--- src/rtl/mora_pkg.sv ---
// rtl/mora_pkg.sv - shared codes, glyph ROMs and helper functions for the mora game controller
// Glyph rows are active-low column patterns; row 0 sits in the most significant byte.
package mora_pkg;

    typedef enum logic [2:0] {
        ST_MORA  = 3'b100,
        ST_POINT = 3'b010,
        ST_SHOW  = 3'b011,
        ST_OVER  = 3'b001
    } state_e;

    localparam logic [2:0] G_ROCK     = 3'b100;
    localparam logic [2:0] G_SCISSORS = 3'b010;
    localparam logic [2:0] G_PAPER    = 3'b001;

    localparam logic [3:0] D_UP    = 4'b1000;
    localparam logic [3:0] D_DOWN  = 4'b0100;
    localparam logic [3:0] D_LEFT  = 4'b0010;
    localparam logic [3:0] D_RIGHT = 4'b0001;

    typedef enum logic [2:0] {
        GL_BLANK,
        GL_UP,
        GL_DOWN,
        GL_LEFT,
        GL_RIGHT,
        GL_V,
        GL_L
    } glyph_e;

    localparam logic [63:0] ROM_BLANK = 64'hFFFF_FFFF_FFFF_FFFF;
    localparam logic [63:0] ROM_UP    = 64'hE7C3_81E7_E7E7_E7FF;
    localparam logic [63:0] ROM_DOWN  = 64'hFFE7_E7E7_E781_C3E7;
    localparam logic [63:0] ROM_LEFT  = 64'hFFDF_9F01_019F_DFFF;
    localparam logic [63:0] ROM_RIGHT = 64'hFFFB_F980_80F9_FBFF;
    localparam logic [63:0] ROM_V     = 64'h7E7E_BDBD_DBDB_E7E7;
    localparam logic [63:0] ROM_L     = 64'hBFBF_BFBF_BFBF_81FF;

    function automatic logic [7:0] glyph_row(input glyph_e g, input logic [2:0] row);
        logic [63:0] bits;
        case (g)
            GL_UP:    bits = ROM_UP;
            GL_DOWN:  bits = ROM_DOWN;
            GL_LEFT:  bits = ROM_LEFT;
            GL_RIGHT: bits = ROM_RIGHT;
            GL_V:     bits = ROM_V;
            GL_L:     bits = ROM_L;
            default:  bits = ROM_BLANK;
        endcase
        return bits[{~row, 3'b000} +: 8];
    endfunction

    function automatic glyph_e dir_glyph(input logic [3:0] d);
        case (d)
            D_UP:    return GL_UP;
            D_DOWN:  return GL_DOWN;
            D_LEFT:  return GL_LEFT;
            D_RIGHT: return GL_RIGHT;
            default: return GL_BLANK;
        endcase
    endfunction

    // Non-one-hot gestures never match a legal code, so they never win.
    function automatic logic beats(input logic [2:0] a, input logic [2:0] b);
        return ((a == G_ROCK)     && (b == G_SCISSORS)) ||
               ((a == G_SCISSORS) && (b == G_PAPER))    ||
               ((a == G_PAPER)    && (b == G_ROCK));
    endfunction

    function automatic logic [6:0] seg_decode(input logic [3:0] v);
        case (v)
            4'd0:    return 7'b1000000;
            4'd1:    return 7'b1111001;
            4'd2:    return 7'b0100100;
            4'd3:    return 7'b0110000;
            4'd4:    return 7'b0011001;
            4'd5:    return 7'b0010010;
            4'd6:    return 7'b0000010;
            4'd7:    return 7'b1111000;
            4'd8:    return 7'b0000000;
            4'd9:    return 7'b0010000;
            default: return 7'b1111111;
        endcase
    endfunction

endpackage

--- src/rtl/mora_game_ctrl_if.sv ---
// rtl/mora_game_ctrl_if.sv - player inputs and board outputs of the mora game controller
// master drives the player inputs; slave is the controller side.
interface mora_game_ctrl_if #(parameter int SCORE_W = 3);
    logic [2:0]         Left_mora;
    logic [2:0]         Right_mora;
    logic [3:0]         Left_direct;
    logic [3:0]         Right_direct;
    logic [7:0]         DATA_R;
    logic [7:0]         DATA_G;
    logic [7:0]         DATA_B;
    logic [3:0]         COMM;
    logic [6:0]         seg;
    logic [1:0]         COM;
    logic [SCORE_W-1:0] Left_score;
    logic [SCORE_W-1:0] Right_score;
    logic [2:0]         state;
    logic [1:0]         winner;
    logic [3:0]         rnd;

    modport master (
        output Left_mora, Right_mora, Left_direct, Right_direct,
        input  DATA_R, DATA_G, DATA_B, COMM, seg, COM,
        input  Left_score, Right_score, state, winner, rnd
    );

    modport slave (
        input  Left_mora, Right_mora, Left_direct, Right_direct,
        output DATA_R, DATA_G, DATA_B, COMM, seg, COM,
        output Left_score, Right_score, state, winner, rnd
    );
endinterface

--- src/rtl/mora_tick_gen.sv ---
// rtl/mora_tick_gen.sv - free-running divider giving a one-cycle enable every DIV clocks
module mora_tick_gen #(
    parameter int DIV = 2
) (
    input  logic CLK,
    input  logic RST,
    output logic en
);
    localparam int              CW   = $clog2(DIV);
    localparam logic [CW-1:0]   LAST = CW'(DIV - 1);

    logic [CW-1:0] cnt_q, cnt_d;

    always_comb begin
        cnt_d = (cnt_q == LAST) ? '0 : cnt_q + CW'(1);
    end

    always_ff @(posedge CLK) begin
        if (RST) cnt_q <= '0;
        else     cnt_q <= cnt_d;
    end

    assign en = (cnt_q == LAST);
endmodule

--- src/rtl/mora_game_ctrl.sv ---
// rtl/mora_game_ctrl.sv - two-player mora / look-away game FSM with matrix and score scanning
// MORA_LFSR_EN selects an 8-bit LFSR defender direction instead of the plain rotation.
module mora_game_ctrl
    import mora_pkg::*;
#(
    parameter int TICK_DIV    = 25000000,
    parameter int SCAN_DIV    = 25000,
    parameter int SCORE_W     = 3,
    parameter int WIN_SCORE   = 7,
    parameter int POINT_TICKS = 3,
    parameter int SHOW_TICKS  = 2
) (
    input  logic              CLK,
    input  logic              RST,
    mora_game_ctrl_if.slave   io
);
    localparam logic [SCORE_W-1:0] WIN       = SCORE_W'(WIN_SCORE);
    localparam logic [7:0]         POINT_LIM = 8'(POINT_TICKS);
    localparam logic [7:0]         SHOW_LAST = 8'(SHOW_TICKS - 1);

    logic tick_en, scan_en;

    mora_tick_gen #(.DIV(TICK_DIV)) u_tick (.CLK(CLK), .RST(RST), .en(tick_en));
    mora_tick_gen #(.DIV(SCAN_DIV)) u_scan (.CLK(CLK), .RST(RST), .en(scan_en));

    state_e             state_q, state_d;
    logic               attacker_q, attacker_d;   // 1 = left attacks
    logic [3:0]         dir_q, dir_d;
    logic [7:0]         timeout_q, timeout_d;
    logic [7:0]         show_q, show_d;
    logic [SCORE_W-1:0] lscore_q, lscore_d;
    logic [SCORE_W-1:0] rscore_q, rscore_d;
    logic [1:0]         winner_q, winner_d;
    glyph_e             glyph_q, glyph_d;

    logic [2:0]         row_q, row_d;
    logic               com_sel_q, com_sel_d;
    logic [3:0]         comm_q, comm_d;
    logic [7:0]         data_g_q, data_g_d;
    logic [6:0]         seg_q, seg_d;
    logic [1:0]         com_q, com_d;
    logic [3:0]         rnd_q, rnd_d;

    always_ff @(posedge CLK) begin
        if (RST) begin
            state_q    <= ST_MORA;
            attacker_q <= 1'b0;
            dir_q      <= D_RIGHT;
            timeout_q  <= '0;
            show_q     <= '0;
            lscore_q   <= '0;
            rscore_q   <= '0;
            winner_q   <= 2'b00;
            glyph_q    <= GL_BLANK;
        end else begin
            state_q    <= state_d;
            attacker_q <= attacker_d;
            dir_q      <= dir_d;
            timeout_q  <= timeout_d;
            show_q     <= show_d;
            lscore_q   <= lscore_d;
            rscore_q   <= rscore_d;
            winner_q   <= winner_d;
            glyph_q    <= glyph_d;
        end
    end

    logic [3:0]         atk_dir;
    logic [SCORE_W-1:0] atk_new;

    always_comb begin
        state_d    = state_q;
        attacker_d = attacker_q;
        dir_d      = dir_q;
        timeout_d  = timeout_q;
        show_d     = show_q;
        lscore_d   = lscore_q;
        rscore_d   = rscore_q;
        winner_d   = winner_q;
        glyph_d    = glyph_q;
        atk_dir    = attacker_q ? io.Left_direct : io.Right_direct;
        atk_new    = (attacker_q ? lscore_q : rscore_q) + SCORE_W'(1);
        if (tick_en) begin
            case (state_q)
                ST_MORA: begin
                    if (beats(io.Left_mora, io.Right_mora) || beats(io.Right_mora, io.Left_mora)) begin
                        attacker_d = beats(io.Left_mora, io.Right_mora);
                        dir_d      = rnd_q;
                        timeout_d  = '0;
                        state_d    = ST_POINT;
                    end
                end
                ST_POINT: begin
                    if ($onehot(atk_dir)) begin
                        if (atk_dir == dir_q) begin
                            if (attacker_q) lscore_d = atk_new;
                            else            rscore_d = atk_new;
                            if (atk_new == WIN) begin
                                state_d  = ST_OVER;
                                winner_d = attacker_q ? 2'b10 : 2'b01;
                                glyph_d  = attacker_q ? GL_V : GL_L;
                            end else begin
                                state_d = ST_SHOW;
                                show_d  = '0;
                                glyph_d = dir_glyph(dir_q);
                            end
                        end else begin
                            state_d = ST_MORA;
                            glyph_d = GL_BLANK;
                        end
                    end else if (timeout_q + 8'd1 == POINT_LIM) begin
                        state_d = ST_MORA;
                        glyph_d = GL_BLANK;
                    end else begin
                        timeout_d = timeout_q + 8'd1;
                    end
                end
                ST_SHOW: begin
                    if (show_q == SHOW_LAST) begin
                        state_d = ST_MORA;
                        glyph_d = GL_BLANK;
                    end else begin
                        show_d = show_q + 8'd1;
                    end
                end
                ST_OVER: begin
                end
                default: state_d = ST_MORA;
            endcase
        end
    end

    always_comb begin
        io.state       = state_q;
        io.winner      = winner_q;
        io.Left_score  = lscore_q;
        io.Right_score = rscore_q;
        io.rnd         = rnd_q;
        io.DATA_R      = 8'hFF;
        io.DATA_B      = 8'hFF;
        io.DATA_G      = data_g_q;
        io.COMM        = comm_q;
        io.seg         = seg_q;
        io.COM         = com_q;
    end

`ifdef MORA_LFSR_EN
    logic [7:0] lfsr_q, lfsr_d;

    always_ff @(posedge CLK) begin
        if (RST) lfsr_q <= 8'h01;
        else     lfsr_q <= lfsr_d;
    end

    always_comb begin
        lfsr_d = lfsr_q;
        rnd_d  = rnd_q;
        if (scan_en) begin
            lfsr_d = {lfsr_q[6:0], lfsr_q[7] ^ lfsr_q[5] ^ lfsr_q[4] ^ lfsr_q[3]};
            rnd_d  = D_UP >> lfsr_d[1:0];
        end
    end
`else
    always_comb begin
        rnd_d = rnd_q;
        if (scan_en) rnd_d = {rnd_q[2:0], rnd_q[3]};
    end
`endif

    // Scan outputs show the row/digit selected before this step, so row 0 appears first.
    always_comb begin
        row_d     = row_q;
        com_sel_d = com_sel_q;
        comm_d    = comm_q;
        data_g_d  = data_g_q;
        seg_d     = seg_q;
        com_d     = com_q;
        if (scan_en) begin
            comm_d    = {1'b1, row_q};
            data_g_d  = glyph_row(glyph_q, row_q);
            row_d     = row_q + 3'd1;
            com_d     = com_sel_q ? 2'b10 : 2'b01;
            seg_d     = seg_decode(com_sel_q ? 4'(rscore_q) : 4'(lscore_q));
            com_sel_d = ~com_sel_q;
        end
    end

    always_ff @(posedge CLK) begin
        if (RST) begin
            row_q     <= 3'd0;
            com_sel_q <= 1'b0;
            comm_q    <= 4'b1000;
            data_g_q  <= 8'hFF;
            seg_q     <= 7'b1000000;
            com_q     <= 2'b00;
            rnd_q     <= D_RIGHT;
        end else begin
            row_q     <= row_d;
            com_sel_q <= com_sel_d;
            comm_q    <= comm_d;
            data_g_q  <= data_g_d;
            seg_q     <= seg_d;
            com_q     <= com_d;
            rnd_q     <= rnd_d;
        end
    end
endmodule

--- src/flat_wrapper.sv ---
// flat-port wrapper written by rule: the top's interface ports become plain ports
module mora_game_ctrl_flat import mora_pkg::*;
#(
    parameter int TICK_DIV    = 25000000,
    parameter int SCAN_DIV    = 25000,
    parameter int SCORE_W     = 3,
    parameter int WIN_SCORE   = 7,
    parameter int POINT_TICKS = 3,
    parameter int SHOW_TICKS  = 2
)
  (CLK, RST, io_Left_mora, io_Right_mora, io_Left_direct, io_Right_direct, io_DATA_R, io_DATA_G, io_DATA_B, io_COMM, io_seg, io_COM, io_Left_score, io_Right_score, io_state, io_winner, io_rnd);
  mora_game_ctrl_if #(.SCORE_W(SCORE_W)) io_i ();
  input  logic CLK;
  input  logic RST;
  input wire logic [$bits(io_i.Left_mora)-1:0] io_Left_mora;
  input wire logic [$bits(io_i.Right_mora)-1:0] io_Right_mora;
  input wire logic [$bits(io_i.Left_direct)-1:0] io_Left_direct;
  input wire logic [$bits(io_i.Right_direct)-1:0] io_Right_direct;
  output wire logic [$bits(io_i.DATA_R)-1:0] io_DATA_R;
  output wire logic [$bits(io_i.DATA_G)-1:0] io_DATA_G;
  output wire logic [$bits(io_i.DATA_B)-1:0] io_DATA_B;
  output wire logic [$bits(io_i.COMM)-1:0] io_COMM;
  output wire logic [$bits(io_i.seg)-1:0] io_seg;
  output wire logic [$bits(io_i.COM)-1:0] io_COM;
  output wire logic [$bits(io_i.Left_score)-1:0] io_Left_score;
  output wire logic [$bits(io_i.Right_score)-1:0] io_Right_score;
  output wire logic [$bits(io_i.state)-1:0] io_state;
  output wire logic [$bits(io_i.winner)-1:0] io_winner;
  output wire logic [$bits(io_i.rnd)-1:0] io_rnd;
  assign io_i.Left_mora = io_Left_mora;
  assign io_i.Right_mora = io_Right_mora;
  assign io_i.Left_direct = io_Left_direct;
  assign io_i.Right_direct = io_Right_direct;
  assign io_DATA_R = io_i.DATA_R;
  assign io_DATA_G = io_i.DATA_G;
  assign io_DATA_B = io_i.DATA_B;
  assign io_COMM = io_i.COMM;
  assign io_seg = io_i.seg;
  assign io_COM = io_i.COM;
  assign io_Left_score = io_i.Left_score;
  assign io_Right_score = io_i.Right_score;
  assign io_state = io_i.state;
  assign io_winner = io_i.winner;
  assign io_rnd = io_i.rnd;
  mora_game_ctrl #(.TICK_DIV(TICK_DIV), .SCAN_DIV(SCAN_DIV), .SCORE_W(SCORE_W), .WIN_SCORE(WIN_SCORE), .POINT_TICKS(POINT_TICKS), .SHOW_TICKS(SHOW_TICKS)) u_core (.CLK(CLK), .RST(RST), .io(io_i));
endmodule
--- config.mk ---
export PLATFORM = asap7
export DESIGN_NAME = mora_game_ctrl_flat
export DESIGN_NICKNAME = d
export VERILOG_FILES = /design/src/rtl/mora_pkg.sv /design/src/rtl/mora_game_ctrl_if.sv /design/src/rtl/mora_tick_gen.sv /design/src/rtl/mora_game_ctrl.sv /design/src/flat_wrapper.sv
export SDC_FILE = /design/constraint.sdc
export NUM_CORES = 1
export LEC_CHECK = 0
export BUFFER_PORTS_ARGS = -buffer_cell BUFx3_ASAP7_75t_R
export CORE_ASPECT_RATIO = 1.75
export CORE_UTILIZATION = 61
export CORNER = BC
export CTS_BUF_LIST = BUFx4_ASAP7_75t_R BUFx8_ASAP7_75t_R
export CTS_CLUSTER_SIZE = 20
export DETAILED_ROUTE_END_ITERATION = 8
export PLACE_DENSITY = 0.86
export SLEW_MARGIN = 10
export SYNTH_ARGS = -nofsm -noshare
export SYNTH_HDL_FRONTEND = slang
export SYNTH_SLANG_ARGS = --single-unit
--- constraint.sdc ---
# times in ps, capacitances in fF
create_clock -name CLK -period 421 [get_ports CLK]
set_input_delay 42.1 -clock CLK [delete_from_list [all_inputs] [get_ports CLK]]
set_output_delay 42.1 -clock CLK [all_outputs]
set_load 5 [all_outputs]
--- asap7_excerpts/config.mk ---
# Some lines of asap7/config.mk
# The design's config.mk overrides what is set with ?=.
export DONT_USE_CELLS          = *x1p*_ASAP7* *xp*_ASAP7*
export DONT_USE_CELLS          += SDF* ICG*
export MIN_ROUTING_LAYER       ?= M2
export MIN_CLK_ROUTING_LAYER   ?= M4
export MAX_ROUTING_LAYER       ?= M7
--- asap7_excerpts/tech.lef ---
# Some lines of asap7/lef/asap7_tech_1x_201209.lef
LAYER M2
  TYPE ROUTING ;
  DIRECTION HORIZONTAL ;
  WIDTH 0.018 ;
  PITCH 0.045 0.036 ;
END M2
LAYER M3
  TYPE ROUTING ;
  DIRECTION VERTICAL ;
  PITCH 0.036 ;
  WIDTH 0.018 ;
END M3
LAYER M4
  TYPE ROUTING ;
  DIRECTION HORIZONTAL ;
  PITCH 0.048 ;
  WIDTH 0.024 ;
END M4
LAYER M5
  TYPE ROUTING ;
  DIRECTION VERTICAL ;
  PITCH 0.048 ;
  WIDTH 0.024 ;
END M5
LAYER M6
  TYPE ROUTING ;
  DIRECTION HORIZONTAL ;
  PITCH 0.064 ;
  WIDTH 0.032 ;
END M6
LAYER M7
  TYPE ROUTING ;
  DIRECTION VERTICAL ;
  PITCH 0.064 ;
  WIDTH 0.032 ;
  TYPE ROUTING ;
  DIRECTION VERTICAL ;
END M7
# Some lines of asap7/lef/asap7sc7p5t_28_R_1x_220121a.lef
SITE asap7sc7p5t
  CLASS CORE ;
  SIZE 0.054 BY 0.270 ;
END asap7sc7p5t
--- asap7_excerpts/setRC.tcl ---
# Some lines of asap7/setRC.tcl
# kohm/um and fF/um, for estimates until the routed wires are extracted.
set_layer_rc -layer M2 -resistance 4.62311E-02 -capacitance 1.84542E-01
set_layer_rc -layer M3 -resistance 3.63251E-02 -capacitance 1.53955E-01
set_layer_rc -layer M4 -resistance 2.03083E-02 -capacitance 1.89434E-01
set_layer_rc -layer M5 -resistance 1.93005E-02 -capacitance 1.71593E-01
set_layer_rc -layer M6 -resistance 1.18619E-02 -capacitance 1.76146E-01
set_layer_rc -layer M7 -resistance 1.25311E-02 -capacitance 1.47030E-01
set_wire_rc -signal -resistance 3.23151E-02 -capacitance 1.73323E-01
set_wire_rc -clock -resistance 5.13971E-02 -capacitance 1.44549E-01
--- asap7_excerpts/cells.lib ---
/* An excerpt, not the whole library; the values are those that the flow read. It holds, for a
   selection of cell families, the type with the most instances after synthesis of run 1. It also
   covers part of the worst setup path after synthesis of run 1. Some of that path's arcs have their
   delay table, with only the index points near the path's slews and loads. Units and nominal
   conditions, the same in each file, are given once. Other cells, attributes and tables are
   omitted. */
/* asap7/lib/NLDM/asap7sc7p5t_INVBUF_RVT_FF_nldm_220122.lib.gz */
library (asap7sc7p5t_INVBUF_RVT_FF_nldm_211120) {
  delay_model : table_lookup;
  capacitive_load_unit (1,ff);
  leakage_power_unit : "1pW";
  time_unit : "1ps";
  voltage_unit : "1V";
  nom_temperature : 0;
  nom_voltage : 0.77;
  operating_conditions (PVT_0P77V_0C) {
    process : 1;
    temperature : 0;
    voltage : 0.77;
  }
  lu_table_template (delay_template_7x7_x1) {
    variable_1 : input_net_transition;
    variable_2 : total_output_net_capacitance;
  }
  cell (BUFx2_ASAP7_75t_R) {
    area : 0.0729;
    leakage_power () {
      value : 86.9786;
    }
    pin (Y) {
      direction : output;
      function : "A";
    }
    pin (A) {
      direction : input;
      capacitance : 0.577042;
    }
  }
  cell (BUFx3_ASAP7_75t_R) {
    area : 0.08748;
    pin (Y) {
      direction : output;
      function : "A";
      timing () {
        related_pin : "A";
        timing_sense : positive_unate;
        timing_type : combinational;
        cell_fall (delay_template_7x7_x1) {
          index_1 ("5, 10, 20, 40");
          index_2 ("5.76, 11.52");
          values ( \
            "16.5021, 21.2998", \
            "18.1104, 22.91", \
            "21.196, 26.0084", \
            "26.0286, 30.9357" \
          );
        }
      }
    }
    pin (A) {
      direction : input;
      capacitance : 0.693513;
    }
  }
  cell (INVx1_ASAP7_75t_R) {
    area : 0.04374;
    leakage_power () {
      value : 32.6162;
    }
    pin (Y) {
      direction : output;
      function : "!A";
    }
    pin (A) {
      direction : input;
      capacitance : 0.683716;
    }
  }
}
/* asap7/lib/NLDM/asap7sc7p5t_SIMPLE_RVT_FF_nldm_211120.lib.gz */
library (asap7sc7p5t_SIMPLE_RVT_FF_nldm_250407) {
  lu_table_template (delay_template_7x7) {
    variable_1 : input_net_transition;
    variable_2 : total_output_net_capacitance;
  }
  cell (AND2x2_ASAP7_75t_R) {
    area : 0.08748;
    pin (Y) {
      direction : output;
      function : "(A * B)";
      timing () {
        related_pin : "B";
        timing_sense : positive_unate;
        timing_type : combinational;
        cell_rise (delay_template_7x7) {
          index_1 ("5, 10, 20");
          index_2 ("1.44, 2.88, 5.76");
          values ( \
            "14.5526, 17.064, 21.3821", \
            "16.0074, 18.5079, 22.8394", \
            "18.674, 21.1732, 25.5252" \
          );
        }
      }
    }
    pin (A) {
      direction : input;
      capacitance : 0.565527;
    }
    pin (B) {
      direction : input;
      capacitance : 0.577011;
    }
  }
  cell (AND3x1_ASAP7_75t_R) {
    area : 0.08748;
    cell_leakage_power : 64.4823;
    leakage_power () {
      value : 64.4823;
    }
    pin (Y) {
      direction : output;
      function : "(A * B * C)";
    }
    pin (A) {
      direction : input;
      capacitance : 0.653322;
    }
    pin (B) {
      direction : input;
      capacitance : 0.612447;
    }
    pin (C) {
      direction : input;
      capacitance : 0.645417;
    }
  }
  cell (NAND2x1_ASAP7_75t_R) {
    area : 0.08748;
    cell_leakage_power : 73.0228;
    leakage_power () {
      value : 73.0228;
    }
    pin (Y) {
      direction : output;
      function : "(!A) + (!B)";
    }
    pin (A) {
      direction : input;
      capacitance : 1.07898;
    }
    pin (B) {
      direction : input;
      capacitance : 1.08055;
    }
  }
  cell (OR4x1_ASAP7_75t_R) {
    area : 0.10206;
    pin (Y) {
      direction : output;
      function : "(A) + (B) + (C) + (D)";
      timing () {
        related_pin : "D";
        timing_sense : positive_unate;
        timing_type : combinational;
        cell_fall (delay_template_7x7) {
          index_1 ("10, 20, 40");
          index_2 ("0.72, 1.44, 2.88");
          values ( \
            "26.2724, 29.148, 33.85", \
            "27.7786, 30.6621, 35.3639", \
            "30.1552, 33.0999, 37.8695" \
          );
        }
      }
    }
    pin (A) {
      direction : input;
      capacitance : 0.65693;
    }
    pin (B) {
      direction : input;
      capacitance : 0.613645;
    }
    pin (C) {
      direction : input;
      capacitance : 0.612334;
    }
    pin (D) {
      direction : input;
      capacitance : 0.630443;
    }
  }
  cell (OR5x1_ASAP7_75t_R) {
    area : 0.11664;
    pin (Y) {
      direction : output;
      function : "(A) + (B) + (C) + (D) + (E)";
      timing () {
        related_pin : "A";
        timing_sense : positive_unate;
        timing_type : combinational;
        cell_fall (delay_template_7x7) {
          index_1 ("10, 20, 40, 80");
          index_2 ("1.44, 2.88, 5.76, 11.52");
          values ( \
            "29.002, 34.1527, 42.6577, 57.3906", \
            "31.511, 36.6507, 45.1517, 59.8698", \
            "36.5633, 41.723, 50.2192, 64.9971", \
            "43.9722, 49.1674, 57.8134, 72.8704" \
          );
        }
      }
      timing () {
        related_pin : "E";
        timing_sense : positive_unate;
        timing_type : combinational;
        cell_fall (delay_template_7x7) {
          index_1 ("20, 40, 80");
          index_2 ("1.44, 2.88, 5.76");
          values ( \
            "36.968, 42.1233, 50.6051", \
            "39.3605, 44.5211, 53.0345", \
            "42.4702, 47.7857, 56.4203" \
          );
        }
      }
    }
    pin (A) {
      direction : input;
      capacitance : 0.56734;
    }
    pin (B) {
      direction : input;
      capacitance : 0.522478;
    }
    pin (C) {
      direction : input;
      capacitance : 0.520474;
    }
    pin (D) {
      direction : input;
      capacitance : 0.52088;
    }
    pin (E) {
      direction : input;
      capacitance : 0.561649;
    }
  }
  cell (XOR2x2_ASAP7_75t_R) {
    area : 0.16038;
    pin (Y) {
      direction : output;
      function : "(A * !B) + (!A * B)";
      timing () {
        related_pin : "B";
        timing_sense : non_unate;
        timing_type : combinational;
        cell_rise (delay_template_7x7) {
          index_1 ("10, 20");
          index_2 ("1.44, 2.88, 5.76");
          values ( \
            "25.3921, 28.0178, 32.4869", \
            "28.3523, 30.9757, 35.4471" \
          );
        }
      }
    }
    pin (A) {
      direction : input;
      capacitance : 0.995826;
    }
    pin (B) {
      direction : input;
      capacitance : 1.08174;
    }
  }
}
/* asap7/lib/NLDM/asap7sc7p5t_SEQ_RVT_FF_nldm_220123.lib */
library (asap7sc7p5t_SEQ_RVT_FF_nldm_220123) {
  lu_table_template (delay_template_7x7) {
    variable_1 : input_net_transition;
    variable_2 : total_output_net_capacitance;
  }
  cell (DFFHQNx1_ASAP7_75t_R) {
    area : 0.2916;
    leakage_power () {
      value : 150.698;
    }
    pin (QN) {
      direction : output;
      function : "IQN";
      timing () {
        related_pin : "CLK";
        timing_sense : non_unate;
        timing_type : rising_edge;
        cell_fall (delay_template_7x7) {
          index_1 ("5, 10");
          index_2 ("2.88, 5.76");
          values ( \
            "41.5655, 50.4255", \
            "43.095, 51.954" \
          );
        }
      }
    }
    pin (CLK) {
      direction : input;
      capacitance : 0.52201;
    }
    pin (D) {
      direction : input;
      capacitance : 0.62135;
    }
    ff (IQN,IQNN) {
      clocked_on : "CLK";
      next_state : "!D";
    }
  }
}
Cells and area after synthesis of run 1, for the excerpt's cell types:

Instances and area
* DFFHQNx1: number 101, area of all instances 29.452 sq um
* INVx1: number 78, area of all instances 3.412 sq um
* AND3x1: number 64, area of all instances 5.599 sq um
* NAND2x1: number 64, area of all instances 5.599 sq um
* BUFx2: number 54, area of all instances 3.937 sq um
* AND2x2: number 40, area of all instances 3.499 sq um
* OR4x1: number 15, area of all instances 1.531 sq um
* XOR2x2: number 11, area of all instances 1.764 sq um
* OR5x1: number 10, area of all instances 1.166 sq um
* BUFx3: number 1, area of all instances 0.087 sq um
* other types (22): number 291, area of all instances 30.968 sq um
* total: number 729, area of all instances 87.013 sq um

Worst setup path after synthesis of run 1, arc by arc:

No wires, ideal clock.

* path type: register -> register
* clock arrival at the launching flip-flop: 0.0 ps

Arcs
* DFFHQNx1: timing arc CLK to QN, edge in and out rise to fall, input slew 0.0 ps, fanout 5, output load 4.09 fF, cell delay 43.8 ps
* OR5x1: timing arc A to Y, edge in and out fall to fall, input slew 30.4 ps, fanout 5, output load 3.92 fF, cell delay 42.4 ps
* OR5x1: timing arc E to Y, edge in and out fall to fall, input slew 27.7 ps, fanout 6, output load 4.09 fF, cell delay 46.6 ps
* OR4x1: timing arc C to Y, edge in and out fall to fall, input slew 28.5 ps, fanout 5, output load 4.03 fF, cell delay 39.8 ps
* OR4x1: timing arc D to Y, edge in and out fall to fall, input slew 26.4 ps, fanout 1, output load 0.69 fF, cell delay 28.4 ps
* BUFx3: timing arc A to Y, edge in and out fall to fall, input slew 10.2 ps, fanout 7, output load 6.33 fF, cell delay 18.7 ps
* OR4x1: timing arc D to Y, edge in and out fall to fall, input slew 13.7 ps, fanout 2, output load 1.68 fF, cell delay 30.5 ps
* XOR2x2: timing arc B to Y, edge in and out fall to rise, input slew 15.2 ps, fanout 1, output load 0.58 fF, cell delay 25.4 ps
* AND2x2: timing arc B to Y, edge in and out rise to rise, input slew 6.6 ps, fanout 1, output load 0.62 fF, cell delay 13.6 ps

* arrival: 289.0 ps
* data required time: 406.0 ps
* path slack: 117.0 ps

==> results of run 1 <==
==> cell usage in the layout, fill, tap and decap left out, drive strengths merged <==
| cell type | count |
|---|---|
| DFFHQN | 101 |
| TIEHI | 17 |
| XOR2 | 11 |
| OA22 | 1 |
| AOI21 | 11 |
| AND5 | 8 |
| AO32 | 5 |
| OR4 | 15 |
| AND2 | 40 |
| NAND2 | 64 |
| OAI21 | 15 |
| AND3 | 64 |
| OR5 | 10 |
| NOR3 | 3 |
| CKINVDC | 2 |
| BUF | 61 |
| OAI22 | 2 |
| AO211 | 1 |
| OA21 | 19 |
| AO221 | 5 |
| XNOR2 | 19 |
| NOR2 | 29 |
| OA211 | 27 |
| AOI221 | 2 |
| OR2 | 21 |
| AO22 | 1 |
| AOI211 | 6 |
| OR3 | 52 |
| AO21 | 44 |
| NAND3 | 1 |
| INV | 83 |
| AND4 | 18 |
==> worst max-delay path: cells and delay by family, from the launching register on <==
kind	cells	cell delay, ps
AO/OA/AOI/OAI	5	140
XOR/XNOR	1	33
buffers and inverters	1	58
flip-flops	1	77
==> how the worst max path moves through the flow <==
stage | start | end | slack [ps] | cells past startpoint
final | u_core.attacker_q | u_core.io.state[2] | 100 | 7
after global placement | u_core.u_tick.cnt_q[0] | u_core.u_tick.cnt_q[22] | 107 | 7
after floorplan | u_core.u_tick.cnt_q[0] | u_core.u_tick.cnt_q[22] | 117 | 8
after global routing | u_core.attacker_q | u_core.io.state[2] | 93 | 7
after detailed placement | u_core.u_tick.cnt_q[0] | u_core.u_tick.cnt_q[22] | 101 | 7
after CTS | u_core.u_tick.cnt_q[0] | u_core.u_tick.cnt_q[22] | 105 | 7
==> power by group <==
part / leakage [nW] / total (mW) / switching (mW) / internal, mW
logic: 44.5 / 0.0365 / 0.0229 / 0.0136
clock network: 1.47 / 0.222 / 0.151 / 0.0707
registers: 16.2 / 0.363 / 0.00243 / 0.361
total: 62.1 / 0.622 / 0.177 / 0.445
==> cell families (layout without fill, tap and decap cells) <==
family | Yosys count | in the layout
other cells | 1 | 17
compound gates | 139 | 139
simple gates | 325 | 325
buf+inv | 133 | 146
xor+xnor | 30 | 30
flops | 101 | 101
==> area by class of cell <==
class	count	area (um2)
Fill cell	760	46.5
Tie cell	17	0.744
Tap cell	116	3.38
Clock buffer	9	0.919
Timing Repair Buffer	52	4.61
Multi-Input combinational cell	494	50.1
Sequential cell	101	29.5
Inverter	78	3.41
Clock inverter	7	1.24
==> stage by stage <==
step / util (%) / power (mW) / cells / hold slack [ps] / setup WS [ps]
after global placement: 65.3 / 0.413 / 858 / 40.4 / 107
after CTS: 66.8 / 0.622 / 874 / 26.3 / 105
final: 66.8 / 0.622 / 874 / 26.9 / 100
after global routing: 66.8 / 0.634 / 874 / 28.2 / 93.3
after detailed placement: 65.3 / 0.414 / 858 / 40.5 / 101
after floorplan: - / 0.410 / 745 / 39.0 / 117
==> flip-flops by register name (all words and copies together) (netlist names) <==
signal,count
u_core.io.Left_score,3
u_core.timeout_q,8
u_core.u_scan.cnt_q,15
u_core.io.winner,2
u_core.io.COMM,3
u_core.dir_q,4
u_core.io.state,3
u_core.u_tick.cnt_q,25
u_core.io.Right_score,3
u_core.io.COM,2
u_core.io.DATA_G,7
u_core.show_q,8
u_core.glyph_q,3
u_core.attacker_q,1
u_core.io.rnd,4
u_core.io.seg,7
u_core.row_q,3
==> per-layer routing <==
metal  wire length, um  vias to the layer above  GRT usage [%]
M4                 106                       58           2.17
M5                  51                        0           3.03
M6                   0                        0              0
M7                   0                        -              0
M3                 958                      315           24.8
M2                 526                     3397           18.4
M1                   -                     2528              -
==> flow_summary.toml, run 1 <==
[run_status]
status = "finished, final reports clean"

[clocking]
htreeDepth = 3
cts_sinks = 101
clockBufferDepth = 2
ctsHoldBuffers = 0
post-cts-setup-buffer-count = 0
cts_made_buffers = 9
clk_pin_slew_ps = 24
cts_tree = "built"
clk_latency_ps = 52
cts_repair_resize_count = 0
cts_root_buf = "BUFx4"

[synth]
synth-compound-area-share_pct = 17.9
synth_cells = 729
yosys.area.top_type = "DFFHQNx1"
syn_area_um2 = 87.0
synthArstFlopShare_pct = 0
ys_ff_latch = 101
synth_xor_area_share_pct = 5.53
ys.flop_type = "DFFHQNx1"
synth_fa_ha_area_share_pct = 0
yosys.cell_count.top_type = "DFFHQNx1"
synthSimpleGateAreaFrac_pct = 34.2
avgSynthCellArea_um2 = 0.119
ys_seq_area_share_pct = 33.8
synth_top_area_share_pct = 33.8
ys_warn_count = 1
synth_comb_area_leader = "simple AND/OR/NAND/NOR gates"
synth_common_cells = "101 x DFFHQNx1, 78 x INVx1, 64 x AND3x1, 64 x NAND2x1, 54 x BUFx2"
synth_cell_type_count = 32
yosys-top-cells-area = "DFFHQNx1 34%, AND3x1 6.4%, NAND2x1 6.4%, OR3x1 5.2%, BUFx2 4.5%"

[power_and_ir_drop]
peakVddDrop_uv = 2560
p_per_area_mw_per_mm2 = 6630
leakage_nw = 62.1

[setup_path]
reg2regPathDepth = 7
r2r_slack_ps = 100
crit_path_end_kind = "flop"
crit_arrival_ps = 365
cpPeakStageDelay_ps = 77
slowest_stage = "DFFHQNx1"
r2r-start = "u_core.attacker_q"
crit_fanout = 19
path_cells = "INVx1 -> AOI21x1 -> XOR2x2 -> AOI211x1 -> AO221x1 -> AOI21x1 -> AO221x1"
crit_required_ps = 465
crit_type = "reg2reg"
r2r-end = "u_core.io.state[2]"
startpoint_type = "flop"

[final_layout]
finalNetCount = 769
antennaDiodeCount = 0
drive_gt1_share_pct = 27.3
syn2layout_area_growth_pct = 7.84
postLayoutCellArea_um2 = 93.8

[floorplanning]
initial_core_util_pct = 62.0
ios = 68
fp-row-count = 58
die_h_um = 17.8
design.core.area_um2 = 140
dieArea_um2 = 196
die-width_um = 11.0

[drt]
dr_total_vias = 6298
drc = 0
drtPass1Iterations = 4
ant_nets = 0
drt_iter0_markers = 120
avgRoutedWirePerCell_um = 1.88
routed_wl_um = 1640
viasPerCell = 7.21

[placement]
dpl-instance-area_um2 = 91.7
dp_hpwl_um = 1240
io_buffers = 50
gp_congestion = 0.566

[sta]
fin_crit_sh_pct = 76.2
min_period_ps = 321
finalHoldViolCount = 0
finalSetupViolations = 0
fmax_mhz = 3120
worstMarginPinSlew_ps = 170
finalSetupTns_ps = 0
slew_headroom_pct = 46.8
finalMaxSlewViolations = 0
rsz0062_at_grt = "no"
fin_skew_ps = 4.86

[global_routing]
overflow = 0
grt_pass1_wl_um = 2690
grt_usage_pct = 10.1
grt_max_degree = 40
grt_pass1_vias = 6081

[min_path]
hold-path-endpoint = "u_core.io.state[0]"
min_path_cells = 2
hold_class = "in2reg"
hp-start = "RST"

[run]
maxCapViolations = 0
(Power assumes the default switching activity.)
==> inputs of run 2 (changes only) <==
- ABC_AREA: not set -> 1
- PLACE_DENSITY: 0.86 -> 0.85
- clock period: 421 -> 330 ps (I/O delays scaled with it)
==> run 2 against run 1 <==
Core utilization increased by 0.31 points. Design area is 16% higher. Maximum frequency increased by 16%. Sequential power grew 27%. Power grew 27%. Critical path depth is 3 higher. Hold slack worse by 24 ps. Routed wire length grew 6.2%. Combinational power rose by 54%. Final cell count grew 19%. Highest routed layer unchanged. Clock skew rose by 0.60 ps. Sequential share of layout area fell by 4.3 points.
==> flow_summary.toml, run 2 <==
[final_layout]
regMostFlops = "u_core.u_tick.cnt_q"
largest_reg_flops = 25
fillerInstances = 874
multiInputGateArea_um2 = 61.3
finalNetCount = 926
syn2layout_area_growth_pct = 8.11
layout_commonest_cell = "INVx1"
mostFrequentLayoutCells = "141 x INVx1, 108 x NAND2x1, 101 x DFFHQNx1, 89 x NOR2x1, 58 x BUFx3"
reg_top3 = "u_core.u_tick.cnt_q (25), u_core.u_scan.cnt_q (15)"
utilization_pct = 67.2
drive_gt1_share_pct = 21.3
antennaDiodeCount = 0
seq_area_um2 = 29.5
postLayoutCellArea_um2 = 109

[placement]
dpl-instance-area_um2 = 107
io_buffers = 50
dp_hpwl_um = 1420
gp_congestion = 0.612

[setup_path]
crit_path_end_kind = "flop"
crit_family = "simple AND/OR/NAND/NOR gates"
crit_type = "reg2reg"
reg2regPathDepth = 10
cpMostUsedCell = "NOR2x2"
crit_required_ps = 372
slowest_stage = "DFFHQNx1"
r2r-start = "u_core.attacker_q"
critPathLaunch = "u_core.attacker_q"
path_cells = "INVx3 -> NOR2x2 -> NOR2x1 -> XNOR2x2 -> AOI21x1 -> NOR2x2 -> AOI21x1 -> NAND2x2 -> AND2x4 -> NOR2x2"
cp_num_buf_inv = 1
cpPeakStageDelay_ps = 69
crit_arrival_ps = 320
crit_fanout = 9
startpoint_type = "flop"
cp.depth = 10

[sta]
fin_crit_sh_pct = 84.2
min_period_ps = 278
finalMaxSlewViolations = 0
slew_headroom_pct = 60.6
fmax_mhz = 3600
worstMarginPinSlew_ps = 126
finalSetupViolations = 0
fin_skew_ps = 5.46
finalSetupTns_ps = 0
rsz0062_at_grt = "no"
finalHoldViolCount = 0

[power_and_ir_drop]
clockPowerShare_pct = 34.6
combPwrFrac_pct = 7.1
netSwitchingPower_uw = 227
seqPwrFrac_pct = 58.3
p_sw_share_pct = 28.6
p_per_area_mw_per_mm2 = 7290
p_int_uw = 565
peakVddDrop_uv = 3700
leakage_nw = 70.7
power_uw = 792

[drt]
viasPerCell = 6.51
avgRoutedWirePerCell_um = 1.68
dr_total_vias = 6764
ant_nets = 0
drt_iter0_markers = 42
drc = 0
drtPass1Iterations = 3
routed_wl_um = 1740

[synth]
synth_top_area_share_pct = 29.3
ys_warn_count = 1
ys_seq_area_share_pct = 29.3
synth_cells = 866
yosys-top-cells-area = "DFFHQNx1 29%, NAND2x1 9.4%, NOR2x1 7.7%, INVx1 6.1%, AOI21x1 5.3%"
synth_common_cells = "141 x INVx1, 108 x NAND2x1, 101 x DFFHQNx1, 89 x NOR2x1, 56 x AND3x1"
synth-compound-area-share_pct = 20.2
synth_comb_area_leader = "simple AND/OR/NAND/NOR gates"
synthSimpleGateAreaFrac_pct = 36.9
yosys.area.top_type = "DFFHQNx1"
ys.flop_type = "DFFHQNx1"
synth_xor_area_share_pct = 3.84
synthArstFlopShare_pct = 0
synth_cell_type_count = 37
avgSynthCellArea_um2 = 0.116
synth_fa_ha_area_share_pct = 0
ys_ff_latch = 101
yosys.cell_count.top_type = "INVx1"
syn_area_um2 = 101

[clocking]
cts_tree = "built"
cts_sinks = 101
clk_latency_ps = 53
cts_root_buf = "BUFx4"
post-cts-setup-buffer-count = 0
htreeDepth = 3
cts_repair_resize_count = 0
clk_pin_slew_ps = 27
cts_made_buffers = 9
clockBufferDepth = 2
ctsHoldBuffers = 0

[run]
maxCapViolations = 0

[global_routing]
grt_pass1_wl_um = 2860
grt_max_degree = 25
overflow = 0
grt_pass1_vias = 6564
grt_usage_pct = 9.71

[floorplanning]
die_h_um = 19.0
fp-row-count = 62
ios = 68
design.core.area_um2 = 162
dieArea_um2 = 222
initial_core_util_pct = 62.1
die-width_um = 11.7

[run_status]
status = "finished, final reports clean"

[min_path]
min_path_cells = 2
hold_class = "in2reg"
hp-start = "RST"
## run 2: cell types whose count changed in the layout (fill, tap and decap cells not counted), moves of 11 or more
cell / change
AOI21x1: +35
INVx1: +63
NAND2x1: +44
NAND3x1: +26
NOR2x1: +60
NOR2x2: +11
OA211x2: -24
OA21x2: +11
OAI21x1: +30
OR2x2: -14
OR3x1: -48
XNOR2x2: -16
## run 2: power by group through the flow
stage               Clock (mW)  Sequential [mW]  Combinational, mW
finish                   0.274            0.462             0.0562
global route             0.286            0.462             0.0584
CTS                      0.274            0.462             0.0562
detailed placement           0            0.481             0.0561
global placement             0            0.481             0.0557
floorplan                    0            0.481             0.0499
## run 2: path summary, 6_finish.rpt
path	slack [ps]	end
setup / recovery	52	u_core.io.state[1]
hold / removal	3	u_core.timeout_q[7]
setup reg to reg	52	u_core.io.state[1]
hold reg to reg	37	u_core.io.rnd[0]
## run 2: worst reg2reg max path, delay by kind of cell (launching register included)
kind | cells | stage delay [ps]
DFF | 1 | 69
and+or+nand+nor | 6 | 88
AOI/OAI and AO/OA | 2 | 54
xor gates and xnor gates | 1 | 32
buffers and inverters | 1 | 24
## run 2: cells by family after synthesis
group	count (synthesis)
AND/OR/NAND/NOR	372
buffers and inverters	186
AO/OA/AOI/OAI	182
flip-flops	101
XOR/XNOR	24
other	1
## run 2: metrics by stage
stage | setup WS (ps) | instances | hold slack (ps)
2_1_floorplan | 86.8 | 882 | 34.4
3_5_place_dp | 56.6 | 1023 | 36.4
5_1_grt | 42.9 | 1039 | 2.13
3_3_place_gp | 61.0 | 1023 | 35.5
6_report | 52.3 | 1039 | 2.93
4_1_cts | 54.7 | 1039 | 2.00
## run 2: per-layer routing
metal  track usage [%]  up-vias  wire [um]
M4                1.67       59         84
M5                2.72        0         51
M7                   0        -          0
M3                24.6      243       1060
M6                   0        0          0
M1                   -     2825          -
M2                17.1     3637        552
## run 2: layout make-up
| type | instances | share of cell area, % |
|---|---|---|
| clock buffer | 9 | 0.845 |
| clock inverter | 7 | 1.07 |
| inverter | 145 | 5.92 |
| multi-input combinational | 578 | 56.4 |
| sequential | 101 | 27.1 |
| tap | 124 | 3.33 |
| tie | 17 | 0.684 |
| timing repair buffer | 58 | 4.67 |
==> inputs of run 3 (changes only) <==
- CORE_UTILIZATION: 61 -> 56
- PLACE_DENSITY: 0.85 -> 0.82
- clock period: 330 -> 230 ps (I/O delays scaled with it)
==> run 3 against run 2 <==
The run now ends with negative setup slack unresolved. Clock skew shrank 0.37 ps. Sequential cell count is the same. Non-clock buffer count grew 62. Sequential power grew 43%. Sequential share of layout area shrank 1.6 points. Die area grew 7.7%. Maximum frequency grew 18%. Highest routed layer unchanged.
==> flow_summary.toml, run 3 (synthesized netlist as in run 2, its figures left out) <==
[run_status]
status = "complete, but fails checks"
violations = "negative setup slack"

[setup_path]
crit_type = "reg2reg"
r2r_slack_ps = -5
crit_arrival_ps = 274
crit_fanout = 6
crit_required_ps = 270
crit_path_end_kind = "flop"
reg2regPathDepth = 11
startpoint_type = "flop"

[drt]
drtPass1Iterations = 4
routed_wl_um = 1830
ant_nets = 0
dr_total_vias = 6955
avgRoutedWirePerCell_um = 1.65
drc = 0
drt_iter0_markers = 105
viasPerCell = 6.28

[floorplanning]
fp-row-count = 65
die_h_um = 19.7
initial_core_util_pct = 56.7
design.core.area_um2 = 177
dieArea_um2 = 239
ios = 68
die-width_um = 12.1

[final_layout]
finalNetCount = 988
syn2layout_area_growth_pct = 14.9
drive_gt1_share_pct = 27.7
antennaDiodeCount = 0
largest_reg_flops = 25
mostFrequentLayoutCells = "138 x INVx1, 109 x BUFx3, 104 x NAND2x1, 101 x DFFHQNx1, 86 x NOR2x1"
layout_commonest_cell = "INVx1"
final_cell_count_no_fill = 1107
regMostFlops = "u_core.u_tick.cnt_q"
postLayoutCellArea_um2 = 115
reg_top3 = "u_core.u_tick.cnt_q (25), u_core.u_scan.cnt_q (15)"

[placement]
dp_hpwl_um = 1460
dp.cells = 1077
dpl-instance-area_um2 = 111
place_ws_ps = -5.68
io_buffers = 50
gp_congestion = 0.555

[power_and_ir_drop]
power_mw = 1.14
leakage_nw = 79.6
p_per_area_mw_per_mm2 = 9840
peakVddDrop_uv = 5670

[sta]
min_period_ps = 235
finalMaxSlewViolations = 0
layout_setup_ws_ps = -4.66
fin_skew_ps = 5.08
fmax_mhz = 4260
rsz0062_at_grt = "yes"
fin_crit_sh_pct = 102
finalHoldViolCount = 0
slew_headroom_pct = 76.0
finalSetupViolations = 22
worstMarginPinSlew_ps = 76.9

[clocking]
cts_sinks = 101
clockBufferDepth = 2
cts_made_buffers = 9
clk_latency_ps = 53
cts_root_buf = "BUFx4"
cts_tree = "built"
clk_pin_slew_ps = 24
htreeDepth = 3

[global_routing]
overflow = 0
grt_max_degree = 20
grt_pass1_vias = 6993
grt_usage_pct = 9.56
grt_pass1_wl_um = 3050

[min_path]
min_path_cells = 3
hold_class = "in2reg"

[run]
maxCapViolations = 0
run 3: path summary, 6_finish.rpt:
kind / from / end
setup reg to reg: u_core.attacker_q / u_core.glyph_q[0]
hold reg to reg: u_core.io.rnd[0] / u_core.io.rnd[0]
hold / removal: RST / u_core.dir_q[3]
setup / recovery: u_core.attacker_q / u_core.glyph_q[0]
run 3: stage by stage:
stage | TNS, ps | hold slack, ps | utilization (%)
after floorplan | -42.4 | 34.4 | -
after global placement | -11.4 | 35.3 | 62.8
after detailed placement | -59.0 | 35.4 | 62.8
after CTS | -46.7 | 0.799 | 64.5
after global routing | -254 | 1.00 | 65.2
final | -46.3 | 2.55 | 65.2
run 3: repair_timing:
action                                 4_1_cts  5_1_grt
setup buffers                                3        7
resized for setup                            6       10
endpoints found under the hold margin        9        0
hold buffers                                 3        0
setup endpoints to repair                   34       38
pin swaps                                   21       30
gates cloned                                 1        0
run 3: cell type report:
cell class                      instances  area, um2
Clock inverter                          7       1.14
Tap cell                              130       3.79
Clock buffer                            9      0.919
Inverter                              145       6.49
Timing Repair Buffer                  120       10.9
Sequential cell                       101       29.5
Multi-Input combinational cell        578       62.1
Fill cell                             960       61.8
Tie cell                               17      0.744
run 3: worst max-delay path: stages, from the launching register on:
cell and delay [ps]:
DFFHQNx1 44, BUFx6f 19, NAND2x1 12, OAI21x1 21, NOR2x1 13, NOR2x1 11
AOI21x1 22, NOR2x2 17, AOI21x1 22, BUFx6f 21, NAND3x1 9, AOI21x1 9
run 3: report_power, final:
group	switching, mW	internal, mW	total (mW)
registers	0.00265	0.660	0.662
clock network	0.262	0.120	0.381
logic	0.0573	0.0347	0.0920
total	0.321	0.814	1.14
run 3: routing by layer:
metal	global-route usage, %	wire [um]
M7	0	0
M4	1.64	93
M6	0	0
M2	16.7	578
M5	2.53	61
M3	24.4	1100
